<file path="config.mk">
export PLATFORM = asap7
export DESIGN_NAME = turn_controller
export DESIGN_NICKNAME = d
export VERILOG_FILES = /design/src/rtl/game_pkg.sv /design/src/rtl/turn_timer.sv /design/src/rtl/turn_controller.sv
export SDC_FILE = /design/constraint.sdc
export NUM_CORES = 1
export LEC_CHECK = 0
export ABC_AREA = 1
export BUFFER_PORTS_ARGS = -buffer_cell BUFx2_ASAP7_75t_R
export CAP_MARGIN = 20
export CORE_MARGIN = 1
export CORE_UTILIZATION = 60
export CORNER = WC
export CTS_CLUSTER_SIZE = 40
export DETAILED_ROUTE_END_ITERATION = 8
export PLACE_DENSITY = 0.92
export SETUP_SLACK_MARGIN = 50.0
export SYNTH_ARGS = -nofsm -noshare
export SYNTH_HDL_FRONTEND = slang
export SYNTH_SLANG_ARGS = --single-unit
</file>
<file path="constraint.sdc">
# times in ps, capacitances in fF
create_clock -name clk60MHz -period 1495 [get_ports clk60MHz]
set_clock_uncertainty 5 [all_clocks]
set_input_delay 299 -clock clk60MHz [delete_from_list [all_inputs] [get_ports clk60MHz]]
set_output_delay 299 -clock clk60MHz [all_outputs]
set_load 1 [all_outputs]
</file>
<file path="src/rtl/game_pkg.sv">
// Shared types and constants for the cat-vs-dog game-flow blocks.
package game_pkg;

  typedef enum logic [2:0] {
    IDLE,
    WIND,
    AIM,
    FLIGHT,
    NEXT,
    OVER
  } turn_state_t;

  localparam logic PLAYER_CAT = 1'b0;
  localparam logic PLAYER_DOG = 1'b1;

  localparam int SCORE_W = 3;
  localparam int TURN_W  = 3;

  // Score increment that sticks at the all-ones value instead of wrapping.
  function automatic logic [SCORE_W-1:0] sat_inc(input logic [SCORE_W-1:0] s);
    sat_inc = (s == {SCORE_W{1'b1}}) ? s : s + SCORE_W'(1);
  endfunction

endpackage

</file>
<file path="src/rtl/turn_timer.sv">
// Loadable down-counter shared by all timed game phases; stops at zero.
module turn_timer #(
  parameter int TW = 30
) (
  input  logic          clk60MHz,
  input  logic          rst,
  input  logic          load,
  input  logic [TW-1:0] load_val,
  output logic          zero
);

  logic [TW-1:0] count_q, count_d;

  always_comb begin
    count_d = count_q;
    if (load) begin
      count_d = load_val;
    end else if (count_q != '0) begin
      count_d = count_q - TW'(1);
    end
  end

  always_ff @(posedge clk60MHz) begin
    if (rst) begin
      count_q <= '0;
    end else begin
      count_q <= count_d;
    end
  end

  assign zero = (count_q == '0);

endmodule

</file>
<file path="src/rtl/turn_controller.sv">
// Game-flow sequencer: alternates players, gates fire requests into launch
// pulses, scores projectile outcomes and declares the winner.
module turn_controller
  import game_pkg::*;
#(
  parameter int HITS_TO_WIN    = 3,
  parameter int WIND_SETTLE    = 2,
  parameter int AIM_TIMEOUT    = 300_000_000,
  parameter int FLIGHT_TIMEOUT = 600_000_000,
  parameter int TW             = 30
) (
  input  logic              clk60MHz,
  input  logic              rst,
  input  logic              start,
  input  logic              fire_req_cat,
  input  logic              fire_req_dog,
  input  logic              proj_done,
  input  logic              proj_hit,
  output logic [TURN_W-1:0]  turn,
  output logic              active_player,
  output logic              fire,
  output logic              aim_en,
  output logic [SCORE_W-1:0] score_cat,
  output logic [SCORE_W-1:0] score_dog,
  output logic              turn_forfeit,
  output logic              game_over,
  output logic              winner
);

  localparam logic [TW-1:0] WIND_LOAD   = TW'(WIND_SETTLE - 1);
  localparam logic [TW-1:0] AIM_LOAD    = TW'(AIM_TIMEOUT - 1);
  localparam logic [TW-1:0] FLIGHT_LOAD = TW'(FLIGHT_TIMEOUT - 1);

  turn_state_t        state_q, state_d;
  logic [TURN_W-1:0]  turn_q, turn_d;
  logic               player_q, player_d;
  logic               fire_q, fire_d;
  logic               aim_en_q, aim_en_d;
  logic [SCORE_W-1:0] score_cat_q, score_cat_d;
  logic [SCORE_W-1:0] score_dog_q, score_dog_d;
  logic               forfeit_q, forfeit_d;
  logic               game_over_q, game_over_d;
  logic               winner_q, winner_d;

  logic               timer_load;
  logic [TW-1:0]      timer_val;
  logic               timer_zero;
  logic               active_req;
  logic [SCORE_W-1:0] new_score;

  turn_timer #(.TW(TW)) u_timer (
    .clk60MHz (clk60MHz),
    .rst      (rst),
    .load     (timer_load),
    .load_val (timer_val),
    .zero     (timer_zero)
  );

  // Only the player whose turn it is may launch; the other request is dropped.
  assign active_req = (player_q == PLAYER_DOG) ? fire_req_dog : fire_req_cat;
  assign new_score  = sat_inc((player_q == PLAYER_DOG) ? score_dog_q : score_cat_q);

  always_comb begin
    state_d     = state_q;
    turn_d      = turn_q;
    player_d    = player_q;
    fire_d      = 1'b0;
    aim_en_d    = aim_en_q;
    score_cat_d = score_cat_q;
    score_dog_d = score_dog_q;
    forfeit_d   = 1'b0;
    game_over_d = game_over_q;
    winner_d    = winner_q;
    timer_load  = 1'b0;
    timer_val   = '0;

    case (state_q)
      IDLE: begin
        if (start) begin
          state_d    = WIND;
          timer_load = 1'b1;
          timer_val  = WIND_LOAD;
        end
      end
      WIND: begin
        if (timer_zero) begin
          state_d    = AIM;
          aim_en_d   = 1'b1;
          timer_load = 1'b1;
          timer_val  = AIM_LOAD;
        end
      end
      AIM: begin
        if (active_req) begin
          state_d    = FLIGHT;
          fire_d     = 1'b1;
          aim_en_d   = 1'b0;
          timer_load = 1'b1;
          timer_val  = FLIGHT_LOAD;
        end else if (timer_zero) begin
          state_d   = NEXT;
          forfeit_d = 1'b1;
          aim_en_d  = 1'b0;
        end
      end
      FLIGHT: begin
        // A landing report takes priority over a watchdog expiry in the same cycle.
        if (proj_done) begin
          if (proj_hit) begin
            if (player_q == PLAYER_DOG) begin
              score_dog_d = new_score;
            end else begin
              score_cat_d = new_score;
            end
          end
          if (proj_hit && (new_score == SCORE_W'(HITS_TO_WIN))) begin
            state_d     = OVER;
            game_over_d = 1'b1;
            winner_d    = player_q;
          end else begin
            state_d = NEXT;
          end
        end else if (timer_zero) begin
          state_d = NEXT;
        end
      end
      NEXT: begin
        state_d    = WIND;
        turn_d     = turn_q + TURN_W'(1);
        player_d   = ~player_q;
        timer_load = 1'b1;
        timer_val  = WIND_LOAD;
      end
      OVER: begin
        if (start) begin
          state_d     = WIND;
          turn_d      = '0;
          player_d    = PLAYER_CAT;
          score_cat_d = '0;
          score_dog_d = '0;
          game_over_d = 1'b0;
          timer_load  = 1'b1;
          timer_val   = WIND_LOAD;
        end
      end
      default: begin
        state_d = IDLE;
      end
    endcase
  end

  always_ff @(posedge clk60MHz) begin
    if (rst) begin
      state_q     <= IDLE;
      turn_q      <= '0;
      player_q    <= PLAYER_CAT;
      fire_q      <= 1'b0;
      aim_en_q    <= 1'b0;
      score_cat_q <= '0;
      score_dog_q <= '0;
      forfeit_q   <= 1'b0;
      game_over_q <= 1'b0;
      winner_q    <= 1'b0;
    end else begin
      state_q     <= state_d;
      turn_q      <= turn_d;
      player_q    <= player_d;
      fire_q      <= fire_d;
      aim_en_q    <= aim_en_d;
      score_cat_q <= score_cat_d;
      score_dog_q <= score_dog_d;
      forfeit_q   <= forfeit_d;
      game_over_q <= game_over_d;
      winner_q    <= winner_d;
    end
  end

  assign turn          = turn_q;
  assign active_player = player_q;
  assign fire          = fire_q;
  assign aim_en        = aim_en_q;
  assign score_cat     = score_cat_q;
  assign score_dog     = score_dog_q;
  assign turn_forfeit  = forfeit_q;
  assign game_over     = game_over_q;
  assign winner        = winner_q;

endmodule

</file>
**Yosys cells after proc, flatten, opt, wreduce, memory -nomap -nowiden**

Index checks and enable logic that the tools add are counted.

- Bits of input ports: 7
- Output and inout port bits: 15
- Bits in latches: 0
- Bits in read-only memories: 0
- Memories: 0
- Bits in writable memories: 0
- Register bits after elaboration: 48
- Word-level logic and storage cells: 89

- Bitwise operators: 2
- $add $sub $neg: 3
- Eq/ne operators: 16
- Reductions and logical operators: 18
- $lt $le $gt $ge: 0
- Multiplexer cells: 39
- Div/mod/pow operators: 0
- Multipliers: 0
- Shift-type cells: 0

Operators with widths:

| operator | number |
|---|---|
| $pmux W30 S4 | 1 |
| $mux W30 | 3 |
| $mux W3 | 14 |
| $logic_not A30 Y1 | 1 |
| $reduce_bool A30 Y1 | 1 |
| $sub A30 B1 Y30 const B | 1 |
| $mux W29 | 1 |
| $pmux W3 S2 | 3 |
| $pmux W3 S5 | 1 |
| $ne A2 B2 Y1 const B | 7 |
| $mux W1 | 12 |
| $reduce_and A5 Y1 | 2 |
| $eq A3 B2 Y1 const B | 3 |
| $eq A3 B3 Y1 const B | 3 |
| $reduce_bool A2 Y1 | 4 |
| $add A3 B1 Y3 const B | 2 |
| $pmux W1 S2 | 3 |
| $reduce_and A3 Y1 | 2 |
| $pmux W1 S4 | 1 |
| $reduce_and A2 Y1 | 2 |
| $reduce_and A4 Y1 | 1 |
| $reduce_or A2 Y1 | 2 |
| $eq A3 B1 Y1 const B | 1 |
| $logic_not A3 Y1 | 1 |
| other kinds (5) | 6 |

**Depth between registers and ports, before layout**

Gate-level depths: netlist of run 1.

- Depth after elaboration: 8
- Gate-level depth with buffers: 11
- Depth with buffers taken out: 10

**By module**

From an unflattened synthesis of run 1, not the netlist that was laid out.

- Cell total of the unflattened synthesis: 487
- Area, all modules: 56.993 sq um

Modules (own cells, without submodules):

| module | area each (sq um) | cells each | instances | seq. area each (sq um) |
|---|---|---|---|---|
| turn_timer | 37.893 | 318 | 1 | 8.748 |
| turn_controller | 19.100 | 169 | 1 | 5.249 |

**Worst setup path after synthesis of run 1**

Ideal clock, no wire load.

- Path kind: input -> register
- Start: input port fire_req_cat
- End: register u_timer.count_q[14]
- Setup time: 29.9 ps
- Arrival: 568.7 ps
- Path buffers: 0
- Data required time: 1460.1 ps
- Setup slack: 891.4 ps
- Stages: 8
- Cell sequence: NAND2x1 -> OAI21x1 -> NAND2x1 -> AND2x2 -> OAI21x1 -> NOR2x2 -> INVx2 -> OAI21x1

- Longest elaborated chain between the ends: 4
- Elaborated cells on any way between the ends: 7
- Classes of those cells: mux (6); reduce/logical (1)

Ends and longest elaborated chain:

| element | line | source |
|---|---|---|
| start: declaration | turn_controller.sv:15 | `input logic fire_req_cat,` |
| $mux W1 (*) | turn_controller.sv:60 | `assign active_req = (player_q == PLAYER_DOG) ? fire_req_dog : fire_req_cat;` |
| $mux W30 / $mux W1 (equally long branches) | turn_controller.sv:94 | `if (active_req) begin` |
| $pmux W30 S4 / $pmux W1 S4 (equally long branches) | turn_controller.sv:77 | `case (state_q)` |
| $mux W30 / $reduce_bool A2 Y1 (equally long branches) | -- |  |
| end signal: assignment | turn_timer.sv:27 | `count_q <= count_d;` |
| end: declaration | turn_timer.sv:12 | `logic [TW-1:0] count_q, count_d;` |

Every way passes the cells marked *; elsewhere a longest branch is shown, timed or not.
A chain may end at the register's enable or synchronous reset.

**Worst setup path in the final report of run 1**

- Start: register player_q (netlist: active_player)
- End: output port active_player

RTL lines:

| element | line | source |
|---|---|---|
| start: declaration | turn_controller.sv:36 | `logic player_q, player_d;` |
| start signal: assignment | turn_controller.sv:167 | `player_q <= player_d;` |
| end: declaration | turn_controller.sv:20 | `output logic active_player,` |

No word-level cell between the ends.

==> results of run 1 <==
## final timing paths
check	endpoint	cells past startpoint	start	slack, ps
setup / recovery	active_player	2	active_player	845
hold / removal	winner	1	winner	75
setup reg to reg	u_timer.count_q[16]	9	u_timer.count_q[0]	954
hold reg to reg	winner	1	winner	75
## cell usage in the layout (no fill, tap or decap)
cell type	netlist	layout
NOR2x2	4	4
XOR2x2	6	6
OA211x2	2	2
BUFx4f	0	1
AND4x1	2	2
NAND3x2	1	1
NAND3x1	6	6
AOI22x1	1	1
AOI221x1	1	1
AOI211x1	1	1
OR4x1	1	1
OR2x4	1	1
OR2x2	2	2
BUFx2	7	27
INVx2	2	2
BUFx24	0	1
OAI21x1	22	22
AO21x1	21	21
AND3x1	15	15
AO32x1	2	2
NOR2x1	25	25
NAND2x1	36	36
AND2x2	22	22
XNOR2x2	6	6
OR3x1	2	2
AND4x2	1	1
INVx1	51	51
DFFHQNx1	48	48
OA21x2	15	15
NOR3x1	2	2
NAND2x2	6	6
AOI21x1	27	27
## state kept, by name (all words and copies together) (netlist names)
| name | count |
|---|---|
| u_timer.count_q | 30 |
| score_cat | 3 |
| turn | 3 |
| active_player | 1 |
| winner | 1 |
| score_dog | 3 |
| aim_en | 1 |
| state_q | 3 |
| fire | 1 |
| turn_forfeit | 1 |
| game_over | 1 |
## cell type report
type,count,area (µm²),share of cell area [%]
repair buffers,21,1.53,3.39
clock buffers,8,0.991,2.20
multi-input cells,230,24.5,54.3
inverters,53,2.35,5.20
flip-flops and latches,48,14.0,31.0
well taps,60,1.75,3.88
## metrics by stage
stage               instances  setup WS [ps]  utilization, %
finish                    420            845            67.0
floorplan                 340            891               -
global placement          412            833            65.5
CTS                       420            846            67.0
detailed placement        412            825            65.5
global route              420            830            67.0
## per-layer routing
metal | routed length [µm] | up-vias | GRT usage [%]
M1 | - | 1130 | -
M2 | 256 | 1490 | 17.3
M3 | 352 | 93 | 17.5
M4 | 40 | 15 | 2.32
M5 | 17 | 0 | 2.30
M6 | 0 | 0 | 0
M7 | 0 | - | 0
## power by group through the flow
stage                     Sequential (mW)  Combinational, mW  Clock [mW]
after floorplan                    0.0478             0.0783           0
after global placement             0.0484             0.0833           0
after detailed placement           0.0487             0.0846           0
after CTS                          0.0472             0.0853      0.0190
after global routing               0.0478             0.0893      0.0200
final                              0.0473             0.0852      0.0190
## kinds of logic (layout without fill, tap and decap cells)
kind of cell	Yosys count	in the layout	share of synthesized area, %
xor gates and xnor gates	12	12	4.61
DFF	48	48	33.5
buffers and inverters	62	82	7.82
and+or+nand+nor	126	126	29.9
AOI/OAI and AO/OA	92	92	24.1
## worst reg2reg max path: cells and delay by family, from the launching register on
kind               cells  stage delay (ps)
and+or+nand+nor        8              359
AOI/OAI and AO/OA      1               39
DFF                    1              115
==> results.md, run 1 <==
- CTS tree: done
- First-pass GRT wire length: 1.17 mm
- Fraction of layout cells with a size suffix above 1: 26.9%
- Global placer's final weighted congestion: 0.552
- Design Area, Final: 45.1 µm²
- CTS clock-pin slew for the worst setup and hold paths: 66 ps
- Yosys cell types: 32
- Register area share after synthesis: 33.5%
- Slowest cell on crit path: DFFHQNx1
- CP Buf/Inv Count: 2
- Worst-skew pair later-pin latency: 86 ps
- Post-CTS setup buffer count: 0
- Leakage power: 564 nW
- Fmax: 1.54 GHz
- Top-count cell post-synth: INVx1
- Family with the most delay on the worst path: flip-flops
- Global route overflow: 0
- Max-cap viol count: 0
- I/O pin cnt: 22
- Final hold slack: 74.6 ps
- Peak VDD IR: 1110 µV
- Max Slew Vio Count: 0
- Via Count: 2728
- Die X-Extent: 10.3 µm
- CP Cell Sequence: INVx1 > BUFx2
- Full die area: 107 µm²
- Num rows: 30
- Core area: 67.4 µm²
- CP max FO: 12
- RSZ-0062 raised after global routing: no
- Arr. time, crit path: 346 ps
- Flops & latches, synth: 48
- Prevailing post-synth register cell: DFFHQNx1
- Vias in the first global route: 2751
- Layout Nets: 366
- Worst Max-Slew Pin Slew: 172 ps
- Root Buffer Master: BUFx2
- Clock Sinks: 48
- WL per Instance: 1.59 µm
- Required time worst endpoint: 1191 ps
- Flop pwr share: 31.2%
- Final Hold Fails: 0
- Crit end category: primary output
- Detail Placement HPWL: 518 µm
- CTS Buf Count: 5
- DR vias/cell: 6.50
- ANT cells: 0
- Final ANT Viol Nets: 0
- Die Span Y: 10.3 µm
- Hold WC Path Type: flop to flop
- Cell taking the most area after synthesis: DFFHQNx1
- Internal power: 0.0869 mW
- Max stage delay on crit path: 161 ps
- Syn Inst Count: 340
- Critical path class: flop to primary output
- Total GRT Usage: 8.16%
- Combinational power share: 56.3%
- Post-Route WL: 666 µm
- Syn avg cell area: 0.123 µm²
- H-tree levels: 2
- Filler cells: 351
- Starting Density: 62.0%
- Worst setup SP type: flop
- Detailed Route Iter0 Violations: 14
- Clk buf depth: 2
- DRC Markers: 0
- Yosys Warn Count: 1
- Power Dens Cells: 3360 nW/µm²
- Placed cell area: 44.1 µm²
- Most common library cells after synthesis: INVx1, DFFHQNx1, NAND2x1, AOI21x1, NOR2x1
- Syn_nets: 347
- Slew HR: 46.2%
- Minimum clock period: 650 ps
- Yosys top cell area share: 33.5%
- Clock power share: 12.5%
- CTS resizes: 0
- PnR Total Power: 0.151 mW
- Largest net degree at the start of global routing: 17
- Initial DRT Pass Iterations: 3
- FFs w/ async S/R, synth: 0%
- Sw Share: 42.3%
- Status: complete, no violations
- Area growth from synthesis to layout: 8.03%
- Synth area leaders: DFFHQNx1, NAND2x1, AOI21x1, OAI21x1, INVx1
- Switching pwr: 0.0640 mW
- # port buffers: 21
- Synth Cell Area: 41.8 µm²
- Post-Route Setup TNS: 0 ps
- Hold Buf Count CTS: 0
- Final worst-path cycle share: 43.5%
- Final setup violating endpoints: 0
(Power assumes the default switching activity.)
==> run 2, diff against run 1 <==
clock period = 638 ps   (was 1495 ps; I/O delays follow)
==> results.md, run 2 (synthesized netlist as in run 1, its figures left out) <==
- Power Dens Cells: 7630 nW/µm²
- Full die area: 107 µm²
- Most frequent cells in the layout: INVx1, DFFHQNx1, NAND2x1
- Max Slew Vio Count: 0
- RSZ-0062 raised after global routing: no
- R2R Path Start: u_timer.count_q[0]
- CP Cell Sequence: NAND2x2 > NOR2x2 > NAND2x2 > NOR2x2 > NAND2x2 > NOR2x2 > NAND3x2 > NAND2x2 > AOI21x1
- ANT cells: 0
- Reg2Reg Depth: 9
- Final worst-path cycle share: 84.5%
- Flop pwr share: 32.4%
- DRC Markers: 0
- CTS Buf Count: 5
- Largest net degree at the start of global routing: 17
- Root Buffer Master: BUFx2
- Max-cap viol count: 0
- I/O pin cnt: 22
- Post-Route WL: 667 µm
- Final setup violating endpoints: 0
- DR vias/cell: 6.48
- CTS tree: done
- Worst Setup EP: u_timer.count_q[15]
- Starting Density: 62.0%
- CTS resizes: 0
- Top reg by flops: u_timer.count_q
- Hold Buf Count CTS: 0
- WL per Instance: 1.59 µm
- Final hold slack: 71.9 ps
- Total GRT Usage: 8.04%
- PnR Total Power: 0.341 mW
- Global placer's final weighted congestion: 0.556
- Combinational power share: 58.2%
- Post-Route Setup TNS: 0 ps
- Critical Path Source: u_timer.count_q[0]
- Area growth from synthesis to layout: 7.09%
- Worst setup SP type: flop
- Critical path class: flop to flop
- Peak VDD IR: 1880 µV
- Critical path depth: 9
- Num rows: 30
- CP Buf/Inv Count: 0
- Core area: 67.4 µm²
- Commonest non-fill, non-tap cell in the layout: INVx1
- Fmax: 1.85 GHz
- Clk buf depth: 2
- Max stage delay on crit path: 116 ps
- Fraction of layout cells with a size suffix above 1: 26.7%
- CTS clock-pin slew for the worst setup and hold paths: 66 ps
- Die Span Y: 10.3 µm
- CP dominant cell by count: NAND2x2
- # port buffers: 21
- Switching pwr: 0.148 mW
- Detailed Route Iter0 Violations: 25
- Minimum clock period: 539 ps
- Sw Share: 43.5%
- Internal power: 0.192 mW
- Slowest cell on crit path: DFFHQNx1
- Post-CTS setup buffer count: 0
- First-pass GRT wire length: 1.15 mm
- Final Hold Fails: 0
- Finished Layout Cells: 419
- Vias in the first global route: 2702
- Placed insts: 412
- Clock power share: 9.5%
- Hold WC Path Type: input port to flop
- Required time worst endpoint: 693 ps
- Clock Sinks: 48
- Die X-Extent: 10.3 µm
- Arr. time, crit path: 594 ps
- R2r setup slk: 99 ps
- Final ANT Viol Nets: 0
- Worst-skew pair later-pin latency: 85 ps
- Status: complete, no violations
- Leakage power: 555 nW
- Slew HR: 46.9%
- Detail Placement HPWL: 538 µm
- Reg2reg end: u_timer.count_q[15]
- Crit end category: flop
- Via Count: 2717
- H-tree levels: 2
- Max reg flops: 30
- Global route overflow: 0
- Family with the most delay on the worst path: simple AND/OR/NAND/NOR gates
- CP max FO: 16
- Worst Max-Slew Pin Slew: 170 ps
- Layout Nets: 366
- Initial DRT Pass Iterations: 2
==> run 2: layout make-up <==
| cell class | count | area [µm²] |
|---|---|---|
| Sequential cell | 48 | 14.0 |
| Multi-Input combinational cell | 230 | 24.5 |
| Tap cell | 60 | 1.75 |
| Clock buffer | 7 | 0.598 |
| Inverter | 53 | 2.35 |
| Timing Repair Buffer | 21 | 1.53 |
| Fill cell | 370 | 22.6 |
==> run 2: power by group through the flow <==
stage          registers, mW  logic, mW  clock network (mW)
6_report               0.111      0.198              0.0323
5_1_grt                0.112      0.208              0.0341
4_1_cts                0.110      0.199              0.0322
3_5_place_dp           0.114      0.198                   0
3_3_place_gp           0.113      0.195                   0
2_1_floorplan          0.112      0.183                   0
==> run 2: metal layers <==
| metal | routed length, µm | vias to the layer above | GRT usage (%) |
|---|---|---|---|
| M1 | - | 1129 | - |
| M2 | 249 | 1463 | 16.6 |
| M3 | 355 | 115 | 17.7 |
| M4 | 54 | 10 | 2.92 |
| M5 | 8 | 0 | 1.40 |
| M6 | 0 | 0 | 0 |
| M7 | 0 | - | 0 |
==> run 2: how the worst min path moves through the flow <==
stage	start	endpoint	slack (ps)	cells past startpoint
floorplan	winner	winner	71	1
global placement	winner	winner	74	1
detailed placement	winner	winner	74	1
CTS	rst	state_q[2]	73	2
global route	rst	state_q[2]	71	2
finish	rst	state_q[2]	72	2
==> run 2: through the flow <==
| step | setup WS [ps] | cell area [µm²] | util, % |
|---|---|---|---|
| 3_5_place_dp | 115 | 44.1 | 65.5 |
| 3_3_place_gp | 129 | 44.1 | 65.5 |
| 6_report | 98.9 | 44.7 | 66.4 |
| 4_1_cts | 102 | 44.7 | 66.4 |
| 2_1_floorplan | 150 | 41.8 | - |
| 5_1_grt | 70.6 | 44.7 | 66.4 |
==> run 2: worst register-to-register path, stage by stage, from the launching register on <==
cell and delay [ps]:
DFFHQNx1 116, NAND2x2 39, NOR2x2 38, NAND2x2 36, NOR2x2 46, NAND2x2 43, NOR2x2 45, NAND3x2 42
NAND2x2 63, AOI21x1 42
==> run 3, diff against run 2 <==
ABC_AREA = 0   (was 1)
clock period = 540 ps   (was 638 ps; I/O delays follow)
==> results.md, run 3 <==
- Status: complete, no violations
- H-tree levels: 2
- I/O pin cnt: 22
- Crit end category: flop
- Clock Sinks: 48
- Min-delay src: rst
- Largest net degree at the start of global routing: 23
- Die X-Extent: 10.1 µm
- Num rows: 29
- Synth Cell Area: 39.7 µm²
- Final Hold Fails: 0
- Worst setup SP type: flop
- Worst Max-Slew Pin Slew: 215 ps
- Flops & latches, synth: 48
- R2r setup slk: 54 ps
- Layout Nets: 347
- Final ANT Viol Nets: 0
- Register area share after synthesis: 35.3%
- Sw Share: 37.6%
- Clock power share: 13.0%
- Global placer's final weighted congestion: 0.548
- Slew HR: 32.7%
- CTS tree: done
- Worst-skew pair later-pin latency: 86 ps
- Global route overflow: 0
- FFs w/ async S/R, synth: 0%
- RSZ-0062 raised after global routing: no
- Critical Path Source: u_timer.count_q[18]
- Most common library cells after synthesis: DFFHQNx1, AND3x1, INVx1, AOI21x1, AO21x1
- Post-synthesis xor/xnor area fraction: 7.71%
- CP max FO: 9
- Syn avg cell area: 0.129 µm²
- Detailed Route Iter0 Violations: 72
- Largest family of logic cells by synthesized area: simple AND/OR/NAND/NOR gates
- Max-cap viol count: 0
- WL per Instance: 1.77 µm
- Finished Layout Cells: 399
- Compound-Gate Fraction of Synth Area: 21.1%
- Yosys top cell area share: 35.3%
- Leakage power: 591 nW
- DR vias/cell: 7.18
- Placed insts: 385
- Die Span Y: 10.1 µm
- Cell taking the most area after synthesis: DFFHQNx1
- Post-Route WL: 705 µm
- # port buffers: 21
- Root Buffer Master: BUFx2
- Initial DRT Pass Iterations: 3
- First-pass GRT wire length: 1.10 mm
- Commonest non-fill, non-tap cell in the layout: DFFHQNx1
- Hold Buf Count CTS: 0
- Top reg by flops: u_timer.count_q
- Fmax: 2.06 GHz
- Yosys Warn Count: 1
- Most frequent cells in the layout: DFFHQNx1, BUFx2, AND3x1
- Flop pwr share: 29.5%
- Internal power: 0.269 mW
- Final setup violating endpoints: 0
- Simple-gate area share of the yosys netlist: 29.1%
- Top-count cell post-synth: DFFHQNx1
- DRC Markers: 0
- CTS clock-pin slew for the worst setup and hold paths: 70 ps
- Syn_nets: 315
- CTS Buf Count: 5
- PnR Total Power: 0.432 mW
- Area growth from synthesis to layout: 10.8%
- Switching pwr: 0.163 mW
- Full die area: 103 µm²
- Starting Density: 62.6%
- Via Count: 2866
- Combinational power share: 57.5%
- Max reg flops: 30
- Required time worst endpoint: 625 ps
- Synth area leaders: DFFHQNx1, AND3x1, AOI21x1, XNOR2x2, AO21x1
- Yosys cell types: 33
- Adder-cell share of the synthesized area: 0.331%
- Max Slew Vio Count: 0
- Final worst-path cycle share: 89.9%
- Power Dens Cells: 9830 nW/µm²
- Post-layout util: 69.4%
- Post-Route Setup TNS: 0 ps
- ANT cells: 0
- Minimum clock period: 486 ps
- Prevailing post-synth register cell: DFFHQNx1
- Syn Inst Count: 308
- Critical path class: flop to flop
- Arr. time, crit path: 571 ps
- Peak VDD IR: 3400 µV
- Clk buf depth: 2
- Hold WC Path Type: input port to flop
- Total GRT Usage: 8.33%
- Core area: 63.4 µm²
- Fraction of layout cells with a size suffix above 1: 36.1%
- Detail Placement HPWL: 521 µm
- Vias in the first global route: 2531
- R2R Path Start: u_timer.count_q[18]
## run 3: cell count changes in the layout (fill, tap and decap cells not counted), moves of 4 or more
cell	delta
OAI21x1	-14
AND4x2	+7
NAND3x1	-4
NAND2x1	-24
INVx1	-26
XNOR2x2	+7
AND3x1	+18
NOR2x1	-12
OA211x2	+4
AND4x1	+9
OR3x1	+12
BUFx2	+18
NAND2x2	-6
AOI21x1	-4
## run 3: power groups by stage
| stage | combinational (mW) | clock, mW | sequential (mW) |
|---|---|---|---|
| after detailed placement | 0.234 | 0 | 0.132 |
| after global routing | 0.257 | 0.0586 | 0.129 |
| after CTS | 0.236 | 0.0560 | 0.128 |
| final | 0.249 | 0.0561 | 0.128 |
| after floorplan | 0.221 | 0 | 0.130 |
| after global placement | 0.230 | 0 | 0.131 |
## run 3: worst max-delay path: stages, from the launching register on
cell and delay [ps]:
DFFHQNx1 111, AND5x2 76, AND4x2 80, AND4x2 81
OR3x4 53, NOR2x2 30, AND2x2 52
## run 3: worst paths after layout
| path | to | cells after the start |
|---|---|---|
| setup / recovery | u_timer.count_q[12] | 6 |
| hold reg to reg | game_over | 2 |
| hold / removal | u_timer.count_q[21] | 3 |
| setup reg to reg | u_timer.count_q[12] | 6 |
## run 3: area by class of cell
type,instances,area (µm²)
multi-input combinational,220,23.2
fill,308,19.4
sequential,48,14.0
timing repair buffer,39,2.84
tap,58,1.69
inverter,26,1.15
clock buffer,7,1.01
clock inverter,1,0.0729
## run 3: timing repair
| action | 4_1_cts | 5_1_grt |
|---|---|---|
| setup endpoints to repair | 23 | 14 |
| endpoints found under the hold margin | 0 | 0 |
| pin swaps | 0 | 1 |
| setup buffers | 1 | 4 |
| cloned | 0 | 1 |
| resized for setup | 1 | 0 |
## run 3: logic make-up (layout without fill, tap and decap cells)
logic type,Yosys count,in the layout
and+or+nand+nor,121,122
AOI/OAI and AO/OA,78,78
buffers and inverters,41,73
DFF,48,48
adders and majority gates,1,1
xor gates and xnor gates,19,19
## run 3: per-stage QoR
stage	worst slack (ps)	instance area, µm²	hold WS (ps)
2_1_floorplan	62.5	39.7	92.7
3_3_place_gp	46.4	42.4	96.8
3_5_place_dp	35.5	42.4	98.8
4_1_cts	50.0	43.6	78.8
5_1_grt	48.7	44.0	77.6
6_report	54.4	44.0	80.4
## run 3: routing by layer
metal	global-route usage, %	wire, µm	vias up	part of all wire, %
M3	16.9	351	165	50
M1	-	-	1134	-
M4	2.15	71	18	10
M5	1.48	13	0	1.8
M7	0	0	-	0
M2	19.7	268	1549	38
M6	0	0	0	0
